<file path="src/rtl/core_pkg.sv">
// Shared definitions for the memory arbiter: RV32 load/store size codes and
// the lock-FSM state encoding used when MEM_ARB_LOCK_EN is defined.
package core_pkg;

  localparam logic [2:0] LB  = 3'b000;
  localparam logic [2:0] LH  = 3'b001;
  localparam logic [2:0] LW  = 3'b010;
  localparam logic [2:0] LBU = 3'b100;
  localparam logic [2:0] LHU = 3'b101;
  localparam logic [2:0] SB  = 3'b000;
  localparam logic [2:0] SH  = 3'b001;
  localparam logic [2:0] SW  = 3'b010;

  typedef enum logic {
    UNLOCKED = 1'b0,
    LOCKED   = 1'b1
  } lock_state_e;

endpackage

</file>
<file path="src/rtl/rr_picker.sv">
// Round-robin winner selection: rotate requests so rr_ptr lands at bit 0,
// pick the lowest set bit, then rotate the index back into channel space.
module rr_picker #(
  parameter int NCH = 2,
  parameter int PW  = $clog2(NCH)
) (
  input  logic [NCH-1:0] req,
  input  logic [PW-1:0]  ptr,
  output logic [NCH-1:0] gnt,
  output logic [PW-1:0]  winner,
  output logic           valid
);

  logic [NCH-1:0] rotated;
  logic [PW-1:0]  offset;

  always_comb begin
    rotated = NCH'({req, req} >> ptr);
    offset  = '0;
    valid   = 1'b0;
    for (int i = NCH - 1; i >= 0; i--) begin
      if (rotated[i]) begin
        offset = PW'(i);
        valid  = 1'b1;
      end
    end
    winner = PW'((int'(offset) + int'(ptr)) % NCH);
    gnt    = '0;
    if (valid) gnt[winner] = 1'b1;
  end

endmodule

</file>
<file path="src/rtl/mem_arbiter.sv">
// N-channel round-robin arbiter in front of a single-port memory, with a
// registered command stage and a one-cycle load response stage.
// Optional bus locking is enabled by defining MEM_ARB_LOCK_EN.
module mem_arbiter
  import core_pkg::*;
#(
  parameter int NCH = 2,
  parameter int AW  = 8,
  parameter int DW  = 32
) (
  input  logic              clk,
  input  logic              rst,
  input  logic [NCH-1:0]    req,
  input  logic [NCH-1:0]    we,
  input  logic [NCH*AW-1:0] addr,
  input  logic [NCH*DW-1:0] wdata,
  input  logic [NCH*3-1:0]  func3,
`ifdef MEM_ARB_LOCK_EN
  input  logic [NCH-1:0]    lock,
`endif
  output logic [NCH-1:0]    gnt,
  output logic [NCH-1:0]    rvalid,
  output logic [DW-1:0]     rdata,
  output logic              m_rd,
  output logic              m_wr,
  output logic [AW-1:0]     m_addr,
  output logic [DW-1:0]     m_wdata,
  output logic [2:0]        m_func3,
  input  logic [DW-1:0]     m_rdata
);

  localparam int PW = $clog2(NCH);

  logic [NCH-1:0] arb_req;
  logic [NCH-1:0] pick_gnt;
  logic [PW-1:0]  rr_ptr;
  logic [PW-1:0]  winner;
  logic [PW-1:0]  ptr_inc;
  logic [PW-1:0]  cmd_owner;
  logic           pick_valid;
  logic           accept;
  logic           advance;

`ifdef MEM_ARB_LOCK_EN
  lock_state_e   state, state_nxt;
  logic [PW-1:0] lock_owner, lock_owner_nxt;

  // While locked only the owner may compete, and the pointer is frozen.
  assign arb_req = (state == LOCKED) ? (req & (NCH'(1) << lock_owner)) : req;
  assign advance = accept && (state == UNLOCKED);

  always_ff @(posedge clk or negedge rst) begin
    if (!rst) begin
      state      <= UNLOCKED;
      lock_owner <= '0;
    end else begin
      state      <= state_nxt;
      lock_owner <= lock_owner_nxt;
    end
  end

  always_comb begin
    state_nxt      = state;
    lock_owner_nxt = lock_owner;
    case (state)
      UNLOCKED: begin
        if (accept && lock[winner]) begin
          state_nxt      = LOCKED;
          lock_owner_nxt = winner;
        end
      end
      LOCKED: begin
        if (!req[lock_owner] || (accept && !lock[lock_owner])) state_nxt = UNLOCKED;
      end
    endcase
  end
`else
  assign arb_req = req;
  assign advance = accept;
`endif

  rr_picker #(.NCH(NCH), .PW(PW)) u_picker (
    .req    (arb_req),
    .ptr    (rr_ptr),
    .gnt    (pick_gnt),
    .winner (winner),
    .valid  (pick_valid)
  );

  assign accept  = pick_valid && rst;
  assign gnt     = accept ? pick_gnt : '0;
  assign ptr_inc = (winner == PW'(NCH - 1)) ? '0 : winner + PW'(1);
  assign rdata   = (|rvalid) ? m_rdata : '0;

  // Command stage captures the winner's fields; response stage tags the
  // returning load data with the channel that issued it one cycle earlier.
  always_ff @(posedge clk or negedge rst) begin
    if (!rst) begin
      rr_ptr    <= '0;
      m_rd      <= 1'b0;
      m_wr      <= 1'b0;
      m_addr    <= '0;
      m_wdata   <= '0;
      m_func3   <= '0;
      cmd_owner <= '0;
      rvalid    <= '0;
    end else begin
      if (advance) rr_ptr <= ptr_inc;
      m_rd <= accept && !we[winner];
      m_wr <= accept && we[winner];
      if (accept) begin
        m_addr    <= addr[int'(winner)*AW +: AW];
        m_wdata   <= wdata[int'(winner)*DW +: DW];
        m_func3   <= func3[int'(winner)*3 +: 3];
        cmd_owner <= winner;
      end
      rvalid <= m_rd ? (NCH'(1) << cmd_owner) : '0;
    end
  end

endmodule

</file>
<file path="config.mk">
export PLATFORM = ihp-sg13g2
export DESIGN_NAME = mem_arbiter
export DESIGN_NICKNAME = d
export VERILOG_FILES = /design/src/rtl/core_pkg.sv /design/src/rtl/rr_picker.sv /design/src/rtl/mem_arbiter.sv
export SDC_FILE = /design/constraint.sdc
export NUM_CORES = 1
export LEC_CHECK = 0
export ABC_AREA = 0
export ABC_CLOCK_PERIOD_IN_PS = 1180
export BUFFER_PORTS_ARGS = -buffer_cell sg13g2_buf_2
export CAP_MARGIN = 5
export CORE_MARGIN = 20
export CORE_UTILIZATION = 25
export CTS_BUF_LIST = sg13g2_buf_8
export DETAILED_ROUTE_END_ITERATION = 12
export PLACE_DENSITY = 0.6
export REMOVE_ABC_BUFFERS = 1
export SETUP_SLACK_MARGIN = 0.02
export SLEW_MARGIN = 30
export SYNTH_ARGS = -nofsm -noshare
export SYNTH_HDL_FRONTEND = slang
export SYNTH_HIERARCHICAL = 1
export SYNTH_SLANG_ARGS = --single-unit
</file>
<file path="constraint.sdc">
create_clock -name clk -period 1.18 [get_ports clk]
set_input_delay 0.236 -clock clk [delete_from_list [all_inputs] [get_ports clk]]
set_output_delay 0.236 -clock clk [all_outputs]
set_load 0.02 [all_outputs]
</file>
==> impl_metrics.tcl, run 1 <==
set metrics [dict create \
    drtPass1Iterations 4 \
    grt_pass1_vias 2448 \
    r2r_start "rr_ptr$_DFFE_PN0P_" \
    placed_area_sq_um 6770 \
    clockRootBuffer "buf_8" \
    top_usage_layer "Metal2" \
    syn_avg_cell_area_sq_um 24.5 \
    synthDominantCellAreaShare 0.487 \
    ys_top_cells_by_area "dfrbpq_1 (49%), mux2_1 (31%), buf_16 (8.3%)" \
    leakage_nw 808 \
    crit_end "rdata[30]" \
    finalSetupViolCount 0 \
    yosysUniqueCellTypes 16 \
    grt_pass1_wl_um 19600 \
    core_area_sq_um 19100 \
    pre_cts_slack_ns -0.157 \
    fin_ws_ns 0.0897 \
    drt_iter0_drc 77 \
    yosys_warnings 4 \
    io_pins 205 \
    cts_sinks 49 \
    reg2reg_to "m_wdata[4]$_DFFE_PN0P_" \
    powerDensity_nw_per_um2 774 \
    taps 0 \
    mostFrequentLayoutCell "buf_2" \
    synthCells 201 \
    place_congestion 0.643 \
    reg2regPathDepth 5 \
    use_metal3 0.104 \
    status "complete, no violations" \
    clockBufferDepth 2 \
    vias 2184 \
    worst_slew_pin_slew_ns 0.227 \
    start_util 0.258 \
    cts_tree "built" \
    dieHeight_um 180 \
    rsz0062_at_grt "yes" \
    metal4_usage 0 \
    die-area_sq_um 32600 \
    hold_class "input port to flip-flop" \
    antenna_found_initial 0 \
    rrSetupSlack_ns 0.17 \
    cts-htree-levels 3 \
    fin_skew_ns 0.00248 \
    grt-ovfl-total 0 \
    cts-buffers-inserted 9 \
    clk_pin_slew_ns 0.03 \
    nFillCells 1216 \
    ant_nets 0 \
    drc 0 \
    dp.cells 424 \
    start_kind "flip-flop" \
    tns_ns 0 \
    slew_viol_final 0 \
    wl_per_cell_um 31.1 \
    post-dp-hpwl_um 12100 \
    timing.hold.ws_ns 0.272 \
    syn_area_sq_um 4930 \
    fp.dieW_um 180 \
    arrival_ns 0.85 \
    drv_fanout 0 \
    port_buffers 204 \
    grt_usage 0.0560 \
    cp-end-kind "primary output" \
    ys_seq_area_frac 0.487 \
    vdd_drop_max_v 0.00468 \
    viasPerCell 4.93 \
    final_cells 443 \
    area_growth_pct 43.0 \
    ys_ff_latch 49 \
    cp_max_fo 8 \
    grt_util_metal2 0.122 \
    utilization 0.370 \
    slew_headroom 0.909 \
    fin_total_pwr_mw 5.46 \
    required_ns 0.94 \
    path_class "flip-flop to primary output" \
    grt_max_degree 9 \
    period_minus_slack_ns 1.09 \
    drive_above_1_share 0.540 \
    hold_viol 0 \
    hold_depth 3 \
    fmax_mhz 917 \
    finalNetCount 562 \
    fin_area_sq_um 7050 \
    crit_start "rvalid[1]$_DFF_PN0_" \
    clkLatencyLatePin_ns 0.18 \
    final_cell_mix "buf_2 (208), mux2_1 (83), dfrbpq_1 (49), nor2b_1 (34), buf_8 (21)" \
    rows 36 \
    finalCritPeriodShare 0.924 \
    yosysTopAreaCell "dfrbpq_1" \
    max_cap_violations 0 \
    antenna_cells 0 \
    wl_um 13800 \
]
==> worst max-delay path, stage by stage, from the launching register on <==
cell and delay [ns]:
dfrbpq_1 0.19, nor2_2 0.12, buf_8 0.11, buf_2 0.11
nor2b_1 0.05, buf_2 0.10
==> worst min path at each step <==
stage / slack [ns] / endpoint / start
floorplan: 0.24 / rvalid[0]$_DFF_PN0_ / cmd_owner$_DFFE_PN0P_
global placement: 0.26 / rvalid[0]$_DFF_PN0_ / cmd_owner$_DFFE_PN0P_
detailed placement: 0.26 / rvalid[0]$_DFF_PN0_ / cmd_owner$_DFFE_PN0P_
CTS: 0.26 / m_rd$_DFF_PN0_ / we[1]
global route: 0.26 / m_rd$_DFF_PN0_ / we[1]
finish: 0.27 / m_rd$_DFF_PN0_ / we[1]
==> cell type report <==
cell class | instances | area [sq um] | area share
sequential | 49 | 2400 | 0.341
timing repair buffer | 239 | 2320 | 0.329
multi-input combinational | 137 | 2060 | 0.293
clock buffer | 9 | 212 | 0.0301
clock inverter | 7 | 38.1 | 0.00541
inverter | 2 | 10.9 | 0.00154
==> cell families (layout without fill, tap and decap cells) <==
family,Yosys count,after routing,synth area share
multiplexers,89,89,0.330
flip-flops,49,49,0.487
AND/OR/NAND/NOR,46,46,0.0847
buffers and inverters,15,257,0.0942
AO/OA/AOI/OAI,2,2,0.00442
==> synth_stat cells <==
master    number
mux2_1        83
and2_1         6
nand2_1        1
buf_8          1
dfrbpq_1      49
nand2b_1       2
a21o_1         1
mux2_2         6
nor2_2         1
or2_2          1
nor2_1         1
buf_1          3
nor2b_1       34
buf_16         9
a21oi_1        1
inv_1          2
==> power breakdown <==
group / internal [mW] / switching (mW) / total [mW]
combinational: 0.912 / 0.723 / 1.64
clock: 0.579 / 0.423 / 1.00
sequential: 2.69 / 0.125 / 2.82
==> layer usage <==
metal,wire (um),vias to the layer above
Metal1,-,1215
Metal2,6510,969
Metal3,7250,0
Metal4,0,0
Metal5,0,-
==> sequential cells by signal, indices dropped and copies added (netlist names) <==
name / flops
cmd_owner: 1
rvalid: 2
m_wdata: 32
m_wr: 1
m_func3: 3
rr_ptr: 1
m_addr: 8
m_rd: 1
==> what timing repair did <==
| item | 4_1_cts | 5_1_grt |
|---|---|---|
| setup buffers | 0 | 3 |
| endpoints found under the setup margin | 0 | 23 |
| gates resized for setup | 0 | 1 |
| hold buffers | 0 | 0 |
Note: power is estimated with default switching activity, not from simulation.
==> inputs of run 2 (changes only) <==
--- a/config.mk
+++ b/config.mk
@@ -13,6 +13,7 @@
 export CORE_UTILIZATION = 25
 export CTS_BUF_LIST = sg13g2_buf_8
 export DETAILED_ROUTE_END_ITERATION = 12
+export MAX_ROUTING_LAYER = Metal4
 export PLACE_DENSITY = 0.6
 export REMOVE_ABC_BUFFERS = 1
 export SETUP_SLACK_MARGIN = 0.02
==> impl_metrics.tcl, run 2 (synthesized netlist as in run 1, its figures left out) <==
set metrics [dict create \
    leakage_nw 808 \
    port_buffers 204 \
    finalNetCount 562 \
    grt_pass1_vias 2469 \
    antenna_found_initial 0 \
    cts_sinks 49 \
    p_seq_frac 0.516 \
    vias 2190 \
    start_kind "flip-flop" \
    cp_max_fo 8 \
    pwr-share-comb 0.299 \
    path_class "flip-flop to primary output" \
    finalCritPeriodShare 0.927 \
    fp.dieW_um 180 \
    antenna_cells 0 \
    taps 0 \
    cp-end-kind "primary output" \
    arrival_ns 0.86 \
    mostFrequentLayoutCell "buf_2" \
    pre_cts_slack_ns -0.157 \
    dieHeight_um 180 \
    grt_pass1_wl_um 19600 \
    fin_area_sq_um 7050 \
    viasPerCell 4.94 \
    area_growth_pct 43.0 \
    hold_viol 0 \
    placed_area_sq_um 6770 \
    slew_headroom 0.910 \
    hold_class "input port to flip-flop" \
    p_sw_frac 0.233 \
    max_cap_violations 0 \
    cts-htree-levels 3 \
    die-area_sq_um 32600 \
    p_clk_frac 0.184 \
    utilization 0.370 \
    clockBufferDepth 2 \
    grt_usage 0.0778 \
    drive_above_1_share 0.540 \
    fin_skew_ns 0.00275 \
    drt_iter0_drc 55 \
    fin_total_pwr_mw 5.46 \
    top_register "m_wdata" \
    cts_hold_buf 0 \
    final_cell_mix "buf_2 (208), mux2_1 (83), dfrbpq_1 (49), nor2b_1 (34), buf_8 (21)" \
    rsz0062_at_grt "yes" \
    wl_metal3_um 7270 \
    period_minus_slack_ns 1.09 \
    clk_pin_slew_ns 0.03 \
    grt-ovfl-total 0 \
    internal-power_mw 4.19 \
    clockRootBuffer "buf_8" \
    worst_slew_pin_slew_ns 0.226 \
    wl_metal4_um 8 \
    timing.hold.ws_ns 0.271 \
    fin_ws_ns 0.0867 \
    wl_um 13800 \
    vdd_drop_max_v 0.00468 \
    finalSetupViolCount 0 \
    top_regs "m_wdata x32, m_addr x8, m_func3 x3" \
    start_util 0.258 \
    wl_metal2_um 6490 \
    drc 0 \
    slew_viol_final 0 \
    powerDensity_nw_per_um2 775 \
    post-dp-hpwl_um 12100 \
    rows 36 \
    wl_per_cell_um 31.1 \
    drv_fanout 0 \
    p_switching_mw 1.27 \
    clkLatencyLatePin_ns 0.18 \
    cts_tree "built" \
    core_area_sq_um 19100 \
    place_congestion 0.813 \
    cts-buffers-inserted 9 \
    io_pins 205 \
    drtPass1Iterations 3 \
    ant_nets 0 \
    fmax_mhz 915 \
    status "complete, no violations" \
    grt_max_degree 9 \
    largest_reg_flops 32 \
    required_ns 0.94 \
]
run 2: cell counts in the layout (fill, tap and decap cells not counted):
No cell type changed its count.
run 2: repair_timing:
item                                   in CTS  in global routing
setup endpoints to repair                   0                 23
gates resized for setup                     0                  1
endpoints found under the hold margin       0                  0
setup buffers                               0                  3
run 2: worst max-delay path, stage by stage, from the launching register on:
cell and delay (ns):
dfrbpq_1 0.19, nor2_2 0.12, buf_8 0.11, buf_2 0.11, nor2b_1 0.05, buf_2 0.10
run 2: path summary, 6_finish.rpt:
kind | start | to | slack, ns | cells after the start
worst min-delay path | we[1] | m_rd$_DFF_PN0_ | 0.27 | 3
worst min register to register | cmd_owner$_DFFE_PN0P_ | rvalid[0]$_DFF_PN0_ | 0.27 | 1
worst max-delay path | rvalid[1]$_DFF_PN0_ | rdata[30] | 0.09 | 5
min in group asynchronous | rst | m_wdata[17]$_DFFE_PN0P_ | 0.29 | 1
worst max register to register | rr_ptr$_DFFE_PN0P_ | m_wdata[4]$_DFFE_PN0P_ | 0.16 | 5
max in group asynchronous | rst | m_wdata[4]$_DFFE_PN0P_ | 0.37 | 3
run 2: stage by stage:
step                setup TNS, ns  instances
CTS                             0        440
detailed placement          -1.21        424
floorplan                  -18.04        188
finish                          0        443
global route                    0        443
global placement                0        423
run 2: metal layers:
layer / GRT usage / part of all wire / up-vias
Metal5: - / 0 / -
Metal4: 0 / 0.00058 / 0
Metal3: 0.104 / 0.53 / 4
Metal2: 0.122 / 0.47 / 970
Metal1: - / - / 1216
run 2: layout make-up:
| type | instances | area, sq um |
|---|---|---|
| fillers | 1216 | 12000 |
| clock inverters | 7 | 38.1 |
| repair buffers | 239 | 2320 |
| flip-flops and latches | 49 | 2400 |
| multi-input cells | 137 | 2060 |
| clock buffers | 9 | 212 |
| inverters | 2 | 10.9 |
run 2: power by group through the flow:
stage                     registers, mW  logic, mW  clock network (mW)
after global placement             2.84       1.64                   0
after detailed placement           2.84       1.65                   0
after global routing               2.86       1.75                1.11
final                              2.82       1.64                1.01
after CTS                          2.83       1.65                1.04
after floorplan                    3.01      0.704                   0
==> inputs of run 3 (changes only) <==
--- a/config.mk
+++ b/config.mk
@@ -5,7 +5,7 @@
 export SDC_FILE = /design/constraint.sdc
 export NUM_CORES = 1
 export LEC_CHECK = 0
-export ABC_AREA = 0
+export ABC_AREA = 1
 export ABC_CLOCK_PERIOD_IN_PS = 1180
 export BUFFER_PORTS_ARGS = -buffer_cell sg13g2_buf_2
 export CAP_MARGIN = 5
@@ -14,10 +14,10 @@
 export CTS_BUF_LIST = sg13g2_buf_8
 export DETAILED_ROUTE_END_ITERATION = 12
 export MAX_ROUTING_LAYER = Metal4
-export PLACE_DENSITY = 0.6
+export PLACE_DENSITY = 0.59
 export REMOVE_ABC_BUFFERS = 1
 export SETUP_SLACK_MARGIN = 0.02
-export SLEW_MARGIN = 30
+export SLEW_MARGIN = 40
 export SYNTH_ARGS = -nofsm -noshare
 export SYNTH_HDL_FRONTEND = slang
 export SYNTH_HIERARCHICAL = 1
==> impl_metrics.tcl, run 3 <==
set metrics [dict create \
    status "complete, no violations" \
    hold_viol 0 \
    powerDensity_nw_per_um2 647 \
    yosysUniqueCellTypes 13 \
    r2r_start "rr_ptr$_DFFE_PN0P_" \
    fin_ws_ns 0.129 \
    port_buffers 204 \
    hold_class "input port to flip-flop" \
    synthDominantCellAreaShare 0.472 \
    mostFrequentLayoutCell "buf_2" \
    top_regs "m_wdata x32, m_addr x8, m_func3 x3" \
    multiInputGateArea_sq_um 2420 \
    syn_area_sq_um 5090 \
    viasPerCell 4.68 \
    grt_usage 0.0848 \
    arrival_ns 1.11 \
    crit_chain "nor2_1 > a21oi_1 > buf_2 > buf_1 > nor2_1 > nor2_1 > nand2_1 > nand2_1" \
    place_congestion 0.778 \
    wl_per_cell_um 24.1 \
    antenna_cells 0 \
    finalCritPeriodShare 0.891 \
    worst_slew_pin_slew_ns 0.227 \
    crit_start "rr_ptr$_DFFE_PN0P_" \
    seqCellArea_sq_um 2400 \
    nFillCells 1352 \
    period_minus_slack_ns 1.05 \
    grt_pass1_vias 3236 \
    finalSetupViolCount 0 \
    pre_cts_slack_ns -0.0311 \
    cts-htree-levels 3 \
    final_cells 637 \
    p_clk_frac 0.208 \
    ys_seq_area_frac 0.472 \
    top_register "m_wdata" \
    slowest_delay_ns 0.23 \
    final_cell_mix "buf_2 (209), nand2_1 (136), nor2_1 (88), dfrbpq_1 (49), nand2b_1 (43)" \
    p_seq_frac 0.548 \
    drt_iter0_drc 93 \
    grt-ovfl-total 0 \
    yosys_warnings 4 \
    core_area_sq_um 19900 \
    drc 0 \
    clockBufferDepth 2 \
    crit_end "m_wdata[19]$_DFFE_PN0P_" \
    clockRootBuffer "buf_8" \
    utilization 0.374 \
    rows 37 \
    reg2reg_to "m_wdata[19]$_DFFE_PN0P_" \
    io_pins 205 \
    clk_pin_slew_ns 0.03 \
    drv_fanout 0 \
    cts_tree "built" \
    start_util 0.256 \
    wl_um 15400 \
    synthMostInstantiatedCell "nand2_1" \
    die-area_sq_um 33400 \
    vdd_drop_max_v 0.00717 \
    area_growth_pct 46.2 \
    ant_nets 0 \
    antenna_found_initial 0 \
    fmax_mhz 952 \
    cp_slowest_cell "dfrbpq_1" \
    finalNetCount 756 \
    grt_max_degree 9 \
    path_class "flip-flop to flip-flop" \
    tns_ns 0 \
    p_sw_frac 0.239 \
    ys_ff_latch 49 \
    reg2regPathDepth 8 \
    drive_above_1_share 0.359 \
    required_ns 1.24 \
    yosysTopAreaCell "dfrbpq_1" \
    rrSetupSlack_ns 0.13 \
    synthCells 388 \
    max_cap_violations 0 \
    ys_dominant_reg_cell "dfrbpq_1" \
    path_common_cell "nor2_1" \
    dieHeight_um 183 \
    cts-buffers-inserted 9 \
    internal-power_mw 3.66 \
    synth_common_cells "nand2_1 (136), nor2_1 (89), dfrbpq_1 (49)" \
    fin_skew_ns 0.00314 \
    start_kind "flip-flop" \
    largest_reg_flops 32 \
    drtPass1Iterations 4 \
    cts_sinks 49 \
    syn_avg_cell_area_sq_um 13.1 \
    vias 2979 \
    slew_viol_final 0 \
    post-dp-hpwl_um 13300 \
    grt_pass1_wl_um 22800 \
    cp_max_fo 8 \
    slew_headroom 0.909 \
    p_switching_mw 1.15 \
    cp-end-kind "flip-flop" \
    rsz0062_at_grt "no" \
    pwr-share-comb 0.244 \
    dp.cells 621 \
    taps 0 \
    fp.dieW_um 183 \
    clkLatencyLatePin_ns 0.18 \
    leakage_nw 813 \
    ys_top_cells_by_area "dfrbpq_1 (47%), nand2_1 (19%), nor2_1 (13%)" \
]
[run 3: power by group through the flow]
stage | logic (mW) | registers [mW] | clock network [mW]
floorplan | 0.473 | 2.78 | 0
global placement | 1.17 | 2.66 | 0
detailed placement | 1.19 | 2.66 | 0
CTS | 1.19 | 2.64 | 1.04
global route | 1.29 | 2.66 | 1.10
finish | 1.18 | 2.64 | 1.00
[run 3: worst min-delay path by stage]
stage                          end                   from  cells after the start
6_report            m_wr$_DFF_PN0_                  we[0]                      3
5_1_grt             m_wr$_DFF_PN0_                  we[0]                      3
4_1_cts             m_wr$_DFF_PN0_                  we[0]                      3
3_5_place_dp   rvalid[0]$_DFF_PN0_  cmd_owner$_DFFE_PN0P_                      1
3_3_place_gp   rvalid[0]$_DFF_PN0_  cmd_owner$_DFFE_PN0P_                      1
2_1_floorplan  rvalid[0]$_DFF_PN0_  cmd_owner$_DFFE_PN0P_                      1
[run 3: layout make-up]
type	instances	share of cell area
multi-input combinational	311	0.325
inverter	5	0.00366
clock inverter	7	0.00512
clock buffer	9	0.0285
timing repair buffer	256	0.315
sequential	49	0.323
[run 3: cell families (layout without fill, tap and decap cells)]
family	Yosys count	count (layout)	synth area share
AOI/OAI and AO/OA	6	6	0.0107
buffers and inverters	28	277	0.0531
DFF	49	49	0.472
and+or+nand+nor	305	305	0.464
[run 3: worst max-delay path, delay by kind of cell, from the launching register on]
kind | cells | cell delay, ns
buffers and inverters | 2 | 0.33
and+or+nand+nor | 5 | 0.27
DFF | 1 | 0.23
AOI/OAI and AO/OA | 1 | 0.10
[run 3: timing repair]
action / CTS / global route
endpoints found under the setup margin: 1 / 26
resized for setup: 1 / 3
hold buffers: 0 / 0
setup buffers: 0 / 0
[run 3: per-stage QoR]
stage	hold WS (ns)	instance area, sq um	total power, mW
after global routing	0.250	7440	5.05
after global placement	0.251	7170	3.82
after CTS	0.246	7430	4.87
after floorplan	0.240	4840	3.26
after detailed placement	0.256	7180	3.84
final	0.258	7440	4.82
[run 3: routing by layer]
| metal | vias to the layer above | wire [um] | GRT usage |
|---|---|---|---|
| Metal2 | 1283 | 7550 | 0.139 |
| Metal3 | 8 | 7800 | 0.108 |
| Metal4 | 0 | 20 | 0 |
| Metal5 | - | 0 | - |
| Metal1 | 1688 | - | - |
